**src/rtl/fp_pkg.sv**
```systemverilog
// Shared FP load/store definitions: format codes, sequencer states and the
// legality check, which the FP decode stage also uses.
package fp_pkg;

  localparam logic [4:0] FMT_S = 5'h10;
  localparam logic [4:0] FMT_D = 5'h11;

  typedef enum logic [2:0] {
    ST_IDLE,
    ST_RDREG,
    ST_MEM_LO,
    ST_MEM_HI,
    ST_WRREG,
    ST_DONE
  } seq_state_t;

  // Singles need word alignment; doubles need an even register and doubleword alignment.
  function automatic logic ls_legal(input logic [4:0] fmt,
                                    input logic [4:0] fpreg,
                                    input logic [31:0] addr);
    logic ok;
    ok = 1'b0;
    if (fmt == FMT_S)
      ok = (addr[1:0] == 2'b00);
    else if (fmt == FMT_D)
      ok = !fpreg[0] && (addr[2:0] == 3'b000);
    return ok;
  endfunction

endpackage

```
**src/rtl/fp_mem_sequencer.sv**
```systemverilog
// Load/store sequencer between the FP memory stage and the 32-bit data port.
// Moves single words or even/odd register pairs between memory and the FP register file.
//
//   state     | meaning
//   ----------+-----------------------------------------------------------
//   ST_IDLE   | ready for a request; legality checked on accept
//   ST_RDREG  | register file read of store source, captured at cycle end
//   ST_MEM_LO | low word access at addr, waiting for mem_ack or timeout
//   ST_MEM_HI | high word access at addr+4 (doubles only)
//   ST_WRREG  | one-cycle register file write of load result
//   ST_DONE   | one-cycle done pulse with err
module fp_mem_sequencer
  import fp_pkg::*;
#(
  parameter int MEM_TIMEOUT = 255,
  parameter int TO_W        = 8
) (
  input  logic        clk,
  input  logic        rst_n,
  input  logic        req_valid,
  output logic        req_ready,
  input  logic        req_store,
  input  logic [4:0]  req_fmt,
  input  logic [4:0]  req_fpreg,
  input  logic [31:0] req_addr,
  output logic        mem_req,
  output logic        mem_we,
  output logic [31:0] mem_addr,
  output logic [31:0] mem_wdata,
  input  logic        mem_ack,
  input  logic [31:0] mem_rdata,
  output logic [4:0]  fp_fmt,
  output logic [4:0]  fp_rd_reg,
  input  logic [63:0] fp_rd_data,
  output logic        fp_we,
  output logic [4:0]  fp_wr_reg,
  output logic [63:0] fp_wr_data,
  output logic        done,
  output logic        err
);

  localparam bit              TO_EN    = (MEM_TIMEOUT != 0);
  localparam logic [TO_W:0]   TO_LIMIT = (TO_W + 1)'(MEM_TIMEOUT);

  seq_state_t       state;
  logic             cap_store;
  logic [4:0]       cap_fmt;
  logic [4:0]       cap_reg;
  logic [31:0]      cap_addr;
  logic [63:0]      data_buf;
  logic [TO_W-1:0]  to_cnt;
  logic [TO_W:0]    to_next;
  logic             to_hit;
  logic             cap_dbl;

  assign to_next = {1'b0, to_cnt} + {{TO_W{1'b0}}, 1'b1};
  assign to_hit  = TO_EN && (to_next == TO_LIMIT);
  assign cap_dbl = (cap_fmt == FMT_D);

  always_ff @(posedge clk or negedge rst_n) begin
    if (!rst_n) begin
      state      <= ST_IDLE;
      req_ready  <= 1'b1;
      mem_req    <= 1'b0;
      mem_we     <= 1'b0;
      mem_addr   <= '0;
      mem_wdata  <= '0;
      fp_fmt     <= '0;
      fp_rd_reg  <= '0;
      fp_we      <= 1'b0;
      fp_wr_reg  <= '0;
      fp_wr_data <= '0;
      done       <= 1'b0;
      err        <= 1'b0;
      cap_store  <= 1'b0;
      cap_fmt    <= '0;
      cap_reg    <= '0;
      cap_addr   <= '0;
      data_buf   <= '0;
      to_cnt     <= '0;
    end else begin
      done  <= 1'b0;
      err   <= 1'b0;
      fp_we <= 1'b0;
      case (state)
        ST_IDLE: begin
          if (req_valid) begin
            req_ready <= 1'b0;
            cap_store <= req_store;
            cap_fmt   <= req_fmt;
            cap_reg   <= req_fpreg;
            cap_addr  <= req_addr;
            fp_fmt    <= req_fmt;
            if (!ls_legal(req_fmt, req_fpreg, req_addr)) begin
              state <= ST_DONE;
              done  <= 1'b1;
              err   <= 1'b1;
            end else if (req_store) begin
              state     <= ST_RDREG;
              fp_rd_reg <= req_fpreg;
            end else begin
              state     <= ST_MEM_LO;
              mem_req   <= 1'b1;
              mem_we    <= 1'b0;
              mem_addr  <= req_addr;
              mem_wdata <= '0;
              to_cnt    <= '0;
            end
          end
        end

        // The register file presents read data by the negedge; take it straight to the port.
        ST_RDREG: begin
          data_buf  <= fp_rd_data;
          fp_rd_reg <= '0;
          state     <= ST_MEM_LO;
          mem_req   <= 1'b1;
          mem_we    <= 1'b1;
          mem_addr  <= cap_addr;
          mem_wdata <= fp_rd_data[31:0];
          to_cnt    <= '0;
        end

        ST_MEM_LO: begin
          if (mem_ack) begin
            if (!cap_store)
              data_buf[31:0] <= mem_rdata;
            if (cap_dbl) begin
              state     <= ST_MEM_HI;
              mem_addr  <= cap_addr + 32'd4;
              mem_wdata <= cap_store ? data_buf[63:32] : 32'h0;
              to_cnt    <= '0;
            end else begin
              mem_req   <= 1'b0;
              mem_we    <= 1'b0;
              mem_addr  <= '0;
              mem_wdata <= '0;
              if (!cap_store) begin
                state      <= ST_WRREG;
                fp_we      <= 1'b1;
                fp_wr_reg  <= cap_reg;
                fp_wr_data <= {32'h0, mem_rdata};
              end else begin
                state <= ST_DONE;
                done  <= 1'b1;
              end
            end
          end else if (to_hit) begin
            mem_req   <= 1'b0;
            mem_we    <= 1'b0;
            mem_addr  <= '0;
            mem_wdata <= '0;
            state     <= ST_DONE;
            done      <= 1'b1;
            err       <= 1'b1;
          end else begin
            to_cnt <= to_next[TO_W-1:0];
          end
        end

        ST_MEM_HI: begin
          if (mem_ack) begin
            mem_req   <= 1'b0;
            mem_we    <= 1'b0;
            mem_addr  <= '0;
            mem_wdata <= '0;
            if (!cap_store) begin
              data_buf[63:32] <= mem_rdata;
              state      <= ST_WRREG;
              fp_we      <= 1'b1;
              fp_wr_reg  <= cap_reg;
              fp_wr_data <= {mem_rdata, data_buf[31:0]};
            end else begin
              state <= ST_DONE;
              done  <= 1'b1;
            end
          end else if (to_hit) begin
            mem_req   <= 1'b0;
            mem_we    <= 1'b0;
            mem_addr  <= '0;
            mem_wdata <= '0;
            state     <= ST_DONE;
            done      <= 1'b1;
            err       <= 1'b1;
          end else begin
            to_cnt <= to_next[TO_W-1:0];
          end
        end

        ST_WRREG: begin
          fp_wr_reg  <= '0;
          fp_wr_data <= '0;
          state      <= ST_DONE;
          done       <= 1'b1;
        end

        ST_DONE: begin
          state     <= ST_IDLE;
          req_ready <= 1'b1;
          fp_fmt    <= '0;
        end

        default: begin
          state     <= ST_IDLE;
          req_ready <= 1'b1;
          mem_req   <= 1'b0;
          fp_fmt    <= '0;
        end
      endcase
    end
  end

endmodule
```
**config.mk**
```make
export PLATFORM = asap7
export DESIGN_NAME = fp_mem_sequencer
export DESIGN_NICKNAME = d
export VERILOG_FILES = /design/src/rtl/fp_pkg.sv /design/src/rtl/fp_mem_sequencer.sv
export SDC_FILE = /design/constraint.sdc
export NUM_CORES = 1
export LEC_CHECK = 0
export BUFFER_PORTS_ARGS = -buffer_cell BUFx2_ASAP7_75t_R
export CELL_PAD_IN_SITES_DETAIL_PLACEMENT = 0
export CELL_PAD_IN_SITES_GLOBAL_PLACEMENT = 2
export CORE_ASPECT_RATIO = 1.75
export CORE_MARGIN = 3
export CORE_UTILIZATION = 30
export CORNER = BC
export CTS_CLUSTER_DIAMETER = 50
export DETAILED_ROUTE_END_ITERATION = 6
export PLACE_DENSITY = 0.71
export SKIP_LAST_GASP = 1
export SLEW_MARGIN = 20
export SYNTH_ARGS = -nofsm -noshare
export SYNTH_HDL_FRONTEND = slang
export SYNTH_SLANG_ARGS = --single-unit
```
**constraint.sdc**
```tcl
# times in ps, capacitances in fF
create_clock -name clk -period 502 [get_ports clk]
set_input_delay 0 -clock clk [delete_from_list [all_inputs] [get_ports clk]]
set_output_delay 0 -clock clk [all_outputs]
set_load 1 [all_outputs]
```
==> results.yml, run 1 <==
global_route:
  grt_pass1_wl_mm: 9.59
  grt_usage_pct: 7.53
  gr-total-overflow: 0
  grt_pass1_vias: 15700
  grt_max_degree: 98
critical_path:
  crit_fanout: 45
  crit_type: "flip-flop to flip-flop"
  cp.arrival_ps: 441
  worstPathRequired_ps: 554
  cp-end-kind: "flip-flop"
  start_kind: "flip-flop"
finish:
  num_antenna_cells: 0
  synthToLayoutAreaGrowth_pct: 49.5
  multiInputGateArea_um2: 77.9
  reg_top3: "data_buf: 64 flops, fp_wr_data: 64 flops"
  fin_area_um2: 297
  fillers: 3379
  seqCellArea_um2: 101
  drive_above_1_share_pct: 48.4
  nets: 2808
synthesis:
  ys_top_cells_by_area: "DFFASRHQNx1 (51%), AO21x1 (7.4%), INVx1 (6.4%), NOR2x1 (5.0%), BUFx2 (3.2%)"
  synth_top_area_cell: "DFFASRHQNx1"
  synth_most_common_cell: "INVx1"
  synth.top_cell.area_share_pct: 51.0
  netlist_area_um2: 199
  synth_ff_type: "DFFASRHQNx1"
  netlist_instances: 1395
  ys_seq_area_share_pct: 51.0
  synth_top_cells_by_count: "INVx1 (292), DFFASRHQNx1 (267), AO21x1 (169)"
  synth_cell_types: 37
  yosys_warnings: 1
  synth-seq-cells: 267
  synth-async-reset-ratio_pct: 100
  syn_avg_cell_area_um2: 0.142
route:
  drt_wl_total_mm: 6.88
  antenna_left: 0
  drt_iter0_drc: 423
  drc_errors: 0
  via_per_inst: 6.27
  num_vias: 18300
  firstDrtPassIters: 4
  avgRoutedWirePerCell_um: 2.35
power:
  power_leakage_uw: 0.141
  powerDensity_mw_per_mm2: 15800
  ir_worst_vdd_v: 0.00474
clock_network:
  clockBufferDepth: 3
  cts_tree: "done"
  postCtsSetupBuffers: 0
  cts_hold_buf: 432
  clock_latency_ps: 69
  cts_buffers: 16
  cts.sinks: 267
  cts_root_buf: "BUFx8"
  path_clk_slew_ps: 15
  ctsHtreeMaxLevel: 1
run_status:
  status: "finished, final reports clean"
placed_design:
  gp_congestion: 0.563
  dpl_cell_area_um2: 234
  dp_hpwl_mm: 4.65
  io_buffer_count: 291
sta:
  tightest_slew_ps: 246
  slew_headroom_pct: 23.2
  fin_crit_ps: 389
  finalClockSkew_ps: 7.12
  fin_crit_sh_pct: 77.5
  rsz0062_at_grt: "no"
  max_clock_freq_ghz: 2.57
  slew_viol_final: 0
  tns_ps: 0
  finalHoldViolCount: 0
  setup_viol: 0
floorplanning:
  initial_utilization_pct: 30.4
  ioPinCount: 292
  die_area_mm2: 0.00102
  coreArea_um2: 654
  die_h_um: 40.0
  rows: 125
  fp.dieW_um: 25.4
min_path:
  min_path_type: "input port to flip-flop"
job:
  max_cap_violations: 0
[cell type report]
| cell class | instances | share of cell area, % |
|---|---|---|
| repair buffers | 1077 | 26.7 |
| tie cells | 267 | 3.93 |
| well taps | 250 | 2.46 |
| flip-flops and latches | 267 | 34.1 |
| clock inverters | 6 | 0.349 |
| multi-input cells | 744 | 26.2 |
| clock buffers | 22 | 1.91 |
| inverters | 292 | 4.30 |
[critical path: stages (launching register included)]
cell and delay (ps):
DFFASRHQNx1 81, NAND2x1 45, NAND2x1 18, BUFx3 37, OA21x2 34, OR2x2 62, BUFx3 38, AO222x2 25
BUFx2 14
[kinds of logic after synthesis]
family / after synthesis / synth area share [%]
DFF: 267 / 51.0
buffers and inverters: 383 / 9.82
other: 1 / 0.0220
and+or+nand+nor: 282 / 12.8
AOI/OAI and AO/OA: 455 / 25.8
xor gates and xnor gates: 7 / 0.573
[layer usage]
metal / GRT usage [%] / wire length [um] / vias to the layer above
M7: 0 / 0 / -
M6: 0 / 0 / 0
M5: 1.84 / 227 / 4
M4: 3.47 / 795 / 127
M3: 15.5 / 3380 / 982
M2: 15.9 / 2480 / 10300
M1: - / - / 6951
[where the power goes]
part	internal, uW	total [uW]	switching (uW)
clock	325	637	312
combinational	1310	2500	1200
sequential	1300	1560	256
[path summary, 6_finish.rpt]
kind / start / to / slack, ps / depth (start not counted)
worst min register to register: cap_addr[0] / mem_addr[0] / 36 / 1
worst max register to register: state[1] / mem_wdata[7] / 113 / 8
max in group asynchronous: rst_n / data_buf[12] / 390 / 8
worst min-delay path: mem_rdata[5] / fp_wr_data[37] / 2 / 7
worst max-delay path: state[1] / mem_wdata[7] / 113 / 8
min in group asynchronous: rst_n / cap_store / 13 / 7
[layout by cell type (no fill, tap or decap), types with 2 or more instances in the layout]
master / synthesis / final
AND2x2: 44 / 44
AND3x1: 11 / 10
AND4x1: 2 / 2
AND5x1: 2 / 2
AO21x1: 169 / 168
AO221x1: 41 / 41
AO222x2: 36 / 36
AO22x1: 17 / 17
AO32x1: 30 / 30
AOI21x1: 49 / 49
BUFx12: 0 / 2
BUFx16f: 0 / 13
BUFx2: 88 / 1059
BUFx3: 2 / 10
BUFx6f: 1 / 8
BUFx8: 0 / 6
DFFASRHQNx1: 267 / 267
INVx1: 292 / 292
INVx3: 0 / 3
NAND2x1: 53 / 53
NOR2x1: 113 / 112
OA211x2: 42 / 42
OA21x2: 43 / 43
OAI21x1: 22 / 22
OAI22x1: 3 / 3
OR2x2: 10 / 10
OR3x1: 18 / 18
OR4x1: 16 / 16
OR4x2: 2 / 2
OR5x1: 7 / 7
TIEHIx1: 1 / 267
XNOR2x2: 3 / 3
XOR2x2: 3 / 3
[metrics by stage]
| step | utilization (%) | power (uW) | instances | hold slack [ps] | setup WS, ps |
|---|---|---|---|---|---|
| after floorplan | - | 3100 | 1661 | -25.8 | 247 |
| after global placement | 35.8 | 3600 | 2129 | 16.0 | 135 |
| after detailed placement | 35.8 | 3610 | 2129 | 16.1 | 130 |
| after CTS | 41.6 | 4560 | 2589 | -45.9 | 111 |
| after global routing | 45.4 | 4890 | 2925 | 0.654 | 98.6 |
| final | 45.4 | 4700 | 2925 | 1.93 | 113 |
(Power assumes the default switching activity.)
==> run 2, diff against run 1 <==
--- a/config.mk
+++ b/config.mk
@@ -5,6 +5,7 @@
 export SDC_FILE = /design/constraint.sdc
 export NUM_CORES = 1
 export LEC_CHECK = 0
+export ABC_AREA = 1
 export BUFFER_PORTS_ARGS = -buffer_cell BUFx2_ASAP7_75t_R
 export CELL_PAD_IN_SITES_DETAIL_PLACEMENT = 0
 export CELL_PAD_IN_SITES_GLOBAL_PLACEMENT = 2
@@ -14,7 +15,7 @@
 export CORNER = BC
 export CTS_CLUSTER_DIAMETER = 50
 export DETAILED_ROUTE_END_ITERATION = 6
-export PLACE_DENSITY = 0.71
+export PLACE_DENSITY = 0.7
 export SKIP_LAST_GASP = 1
 export SLEW_MARGIN = 20
 export SYNTH_ARGS = -nofsm -noshare
==> constraint.sdc (replaced) <==
# times in ps, capacitances in fF
create_clock -name clk -period 410 [get_ports clk]
set_input_delay 0 -clock clk [delete_from_list [all_inputs] [get_ports clk]]
set_output_delay 0 -clock clk [all_outputs]
set_load 1 [all_outputs]
==> run 2 against run 1 <==
Critical path depth grew 2. Maximum frequency grew 2.8%. Hold slack gained 0.19 ps. Register-to-register slack lost 82 ps. Synthesized area grew 17%. Sequential power grew 26%. Sequential share of layout area shrank 3.3 points. Via count grew 16%. First-iteration DRC count shrank 20%. Synthesized cell count grew 26%. Largest power group unchanged.
==> results.yml, run 2 <==
placed_design:
  pre_cts_slack_ps: 59.4
  io_buffer_count: 291
  dpl.cell_count: 2496
  dp_hpwl_mm: 5.69
  gp_congestion: 0.568
synthesis:
  ys_seq_area_share_pct: 43.6
  synth-seq-cells: 267
  synth_cell_types: 32
  syn_avg_cell_area_um2: 0.132
  yosys_warnings: 1
  synth_top_area_cell: "DFFASRHQNx1"
  netlist_area_um2: 232
  netlist_instances: 1757
  synth.top_cell.area_share_pct: 43.6
  synth_ff_type: "DFFASRHQNx1"
  synth_most_common_cell: "INVx1"
  synth_top_cells_by_count: "INVx1 (280), DFFASRHQNx1 (267), AO21x1 (183)"
  synth-async-reset-ratio_pct: 100
  ys_top_cells_by_area: "DFFASRHQNx1 (44%), OAI21x1 (7.2%), AO21x1 (6.9%), NOR2x1 (5.9%), NAND2x1 (5.6%)"
route:
  avgRoutedWirePerCell_um: 2.51
  num_vias: 21200
  drt_wl_total_mm: 8.24
  via_per_inst: 6.46
  drc_errors: 0
  firstDrtPassIters: 4
  antenna_left: 0
  drt_iter0_drc: 339
finish:
  mostFrequentLayoutCells: "BUFx2 (1,054), INVx1 (280), DFFASRHQNx1 (267), TIEHIx1 (267), AO21x1 (183)"
  drive_above_1_share_pct: 40.7
  final_cells: 3288
  nets: 3151
  fillers: 4116
  synthToLayoutAreaGrowth_pct: 41.8
  final_common_cell: "BUFx2"
  reg_top3: "data_buf: 64 flops, fp_wr_data: 64 flops"
  num_antenna_cells: 0
sta:
  slew_viol_final: 0
  fin_crit_ps: 379
  tightest_slew_ps: 212
  finalHoldViolCount: 0
  fin_crit_sh_pct: 92.3
  slew_headroom_pct: 33.7
  rsz0062_at_grt: "no"
  tns_ps: 0
  hold_slack_ps: 2.12
  setup_viol: 0
  finalClockSkew_ps: 6.51
  layout_setup_ws_ps: 31.5
  max_clock_freq_ghz: 2.64
critical_path:
  start_kind: "flip-flop"
  startpoint: "state[0]"
  crit_fanout: 34
  crit_type: "flip-flop to flip-flop"
  cp-end-kind: "flip-flop"
  worstPathRequired_ps: 470
  cp.arrival_ps: 438
  regToRegStartpoint: "state[0]"
  reg2reg_slack_ps: 31
power:
  power_leakage_uw: 0.159
  power_uw: 6630
  ir_worst_vdd_v: 0.00825
  powerDensity_mw_per_mm2: 20100
clock_network:
  cts_buffers: 16
  path_clk_slew_ps: 15
  clockBufferDepth: 3
  cts.sinks: 267
  cts_tree: "done"
  clock_latency_ps: 68
  ctsHtreeMaxLevel: 1
  cts_root_buf: "BUFx8"
floorplanning:
  die_h_um: 42.8
  rows: 135
  fp.dieW_um: 27.0
  die_area_mm2: 0.00116
  initial_utilization_pct: 30.3
  coreArea_um2: 766
  ioPinCount: 292
min_path:
  min_path_type: "input port to flip-flop"
  hp-start: "mem_rdata[1]"
global_route:
  grt_max_degree: 105
  grt_usage_pct: 8.04
  grt_pass1_wl_mm: 11.7
  gr-total-overflow: 0
  grt_pass1_vias: 18500
job:
  max_cap_violations: 0
run_status:
  status: "finished, final reports clean"
run 2: layer usage:
metal	part of all wire [%]	wire [um]	up-vias	global-route usage, %
M1	-	-	7985	-
M2	36	2970	12000	16.9
M5	2.3	187	2	1.62
M4	12	958	132	3.78
M7	0	0	-	0
M6	0	0	2	0
M3	50	4120	1138	16.7
run 2: stage by stage:
stage	utilization (%)	area, um2
detailed placement	34.8	267
floorplan	-	244
global route	43.0	329
finish	43.0	329
CTS	40.5	310
global placement	34.8	267
run 2: what timing repair did:
action / 4_1_cts / 5_1_grt
gates resized for setup: 0 / 0
endpoints found under the hold margin: 362 / 165
setup buffers: 0 / 0
hold buffers: 507 / 256
run 2: where the power goes:
group | internal [uW] | leakage (uW) | switching, uW
logic | 1830 | 0.122 | 2020
clock network | 422 | 0.00635 | 382
registers | 1590 | 0.0302 | 381
total | 3850 | 0.159 | 2780
run 2: critical path: stages (launching register included):
cell         delay [ps]
DFFASRHQNx1          63
BUFx3                31
INVx1                11
BUFx3                34
AND3x1               39
NOR2x1               65
AO32x1               51
BUFx2                15
NAND2x1               8
BUFx2                16
OAI21x1               7
run 2: cells by family after synthesis:
family | Yosys count | share of synthesized area (%)
simple gates | 539 | 21.1
other cells | 1 | 0.0188
flops | 267 | 43.6
compound gates | 538 | 25.3
buf+inv | 405 | 9.55
xor+xnor | 7 | 0.483
run 2: final timing paths:
check,to,cells past startpoint
max in group asynchronous,mem_addr[4],7
hold / removal,fp_wr_data[33],7
setup / recovery,fp_wr_data[23],10
setup reg to reg,fp_wr_data[23],10
hold reg to reg,fp_wr_reg[3],1
min in group asynchronous,fp_wr_data[37],6
run 2: final cells by class:
class	count	area, um2	area share [%]
clock buffer	23	6.08	1.85
clock inverter	5	0.642	0.195
inverter	285	12.5	3.81
multi-input combinational	1084	109	33.1
sequential	267	101	30.7
tap	270	7.87	2.39
tie	267	11.7	3.55
timing repair buffer	1087	80.4	24.4
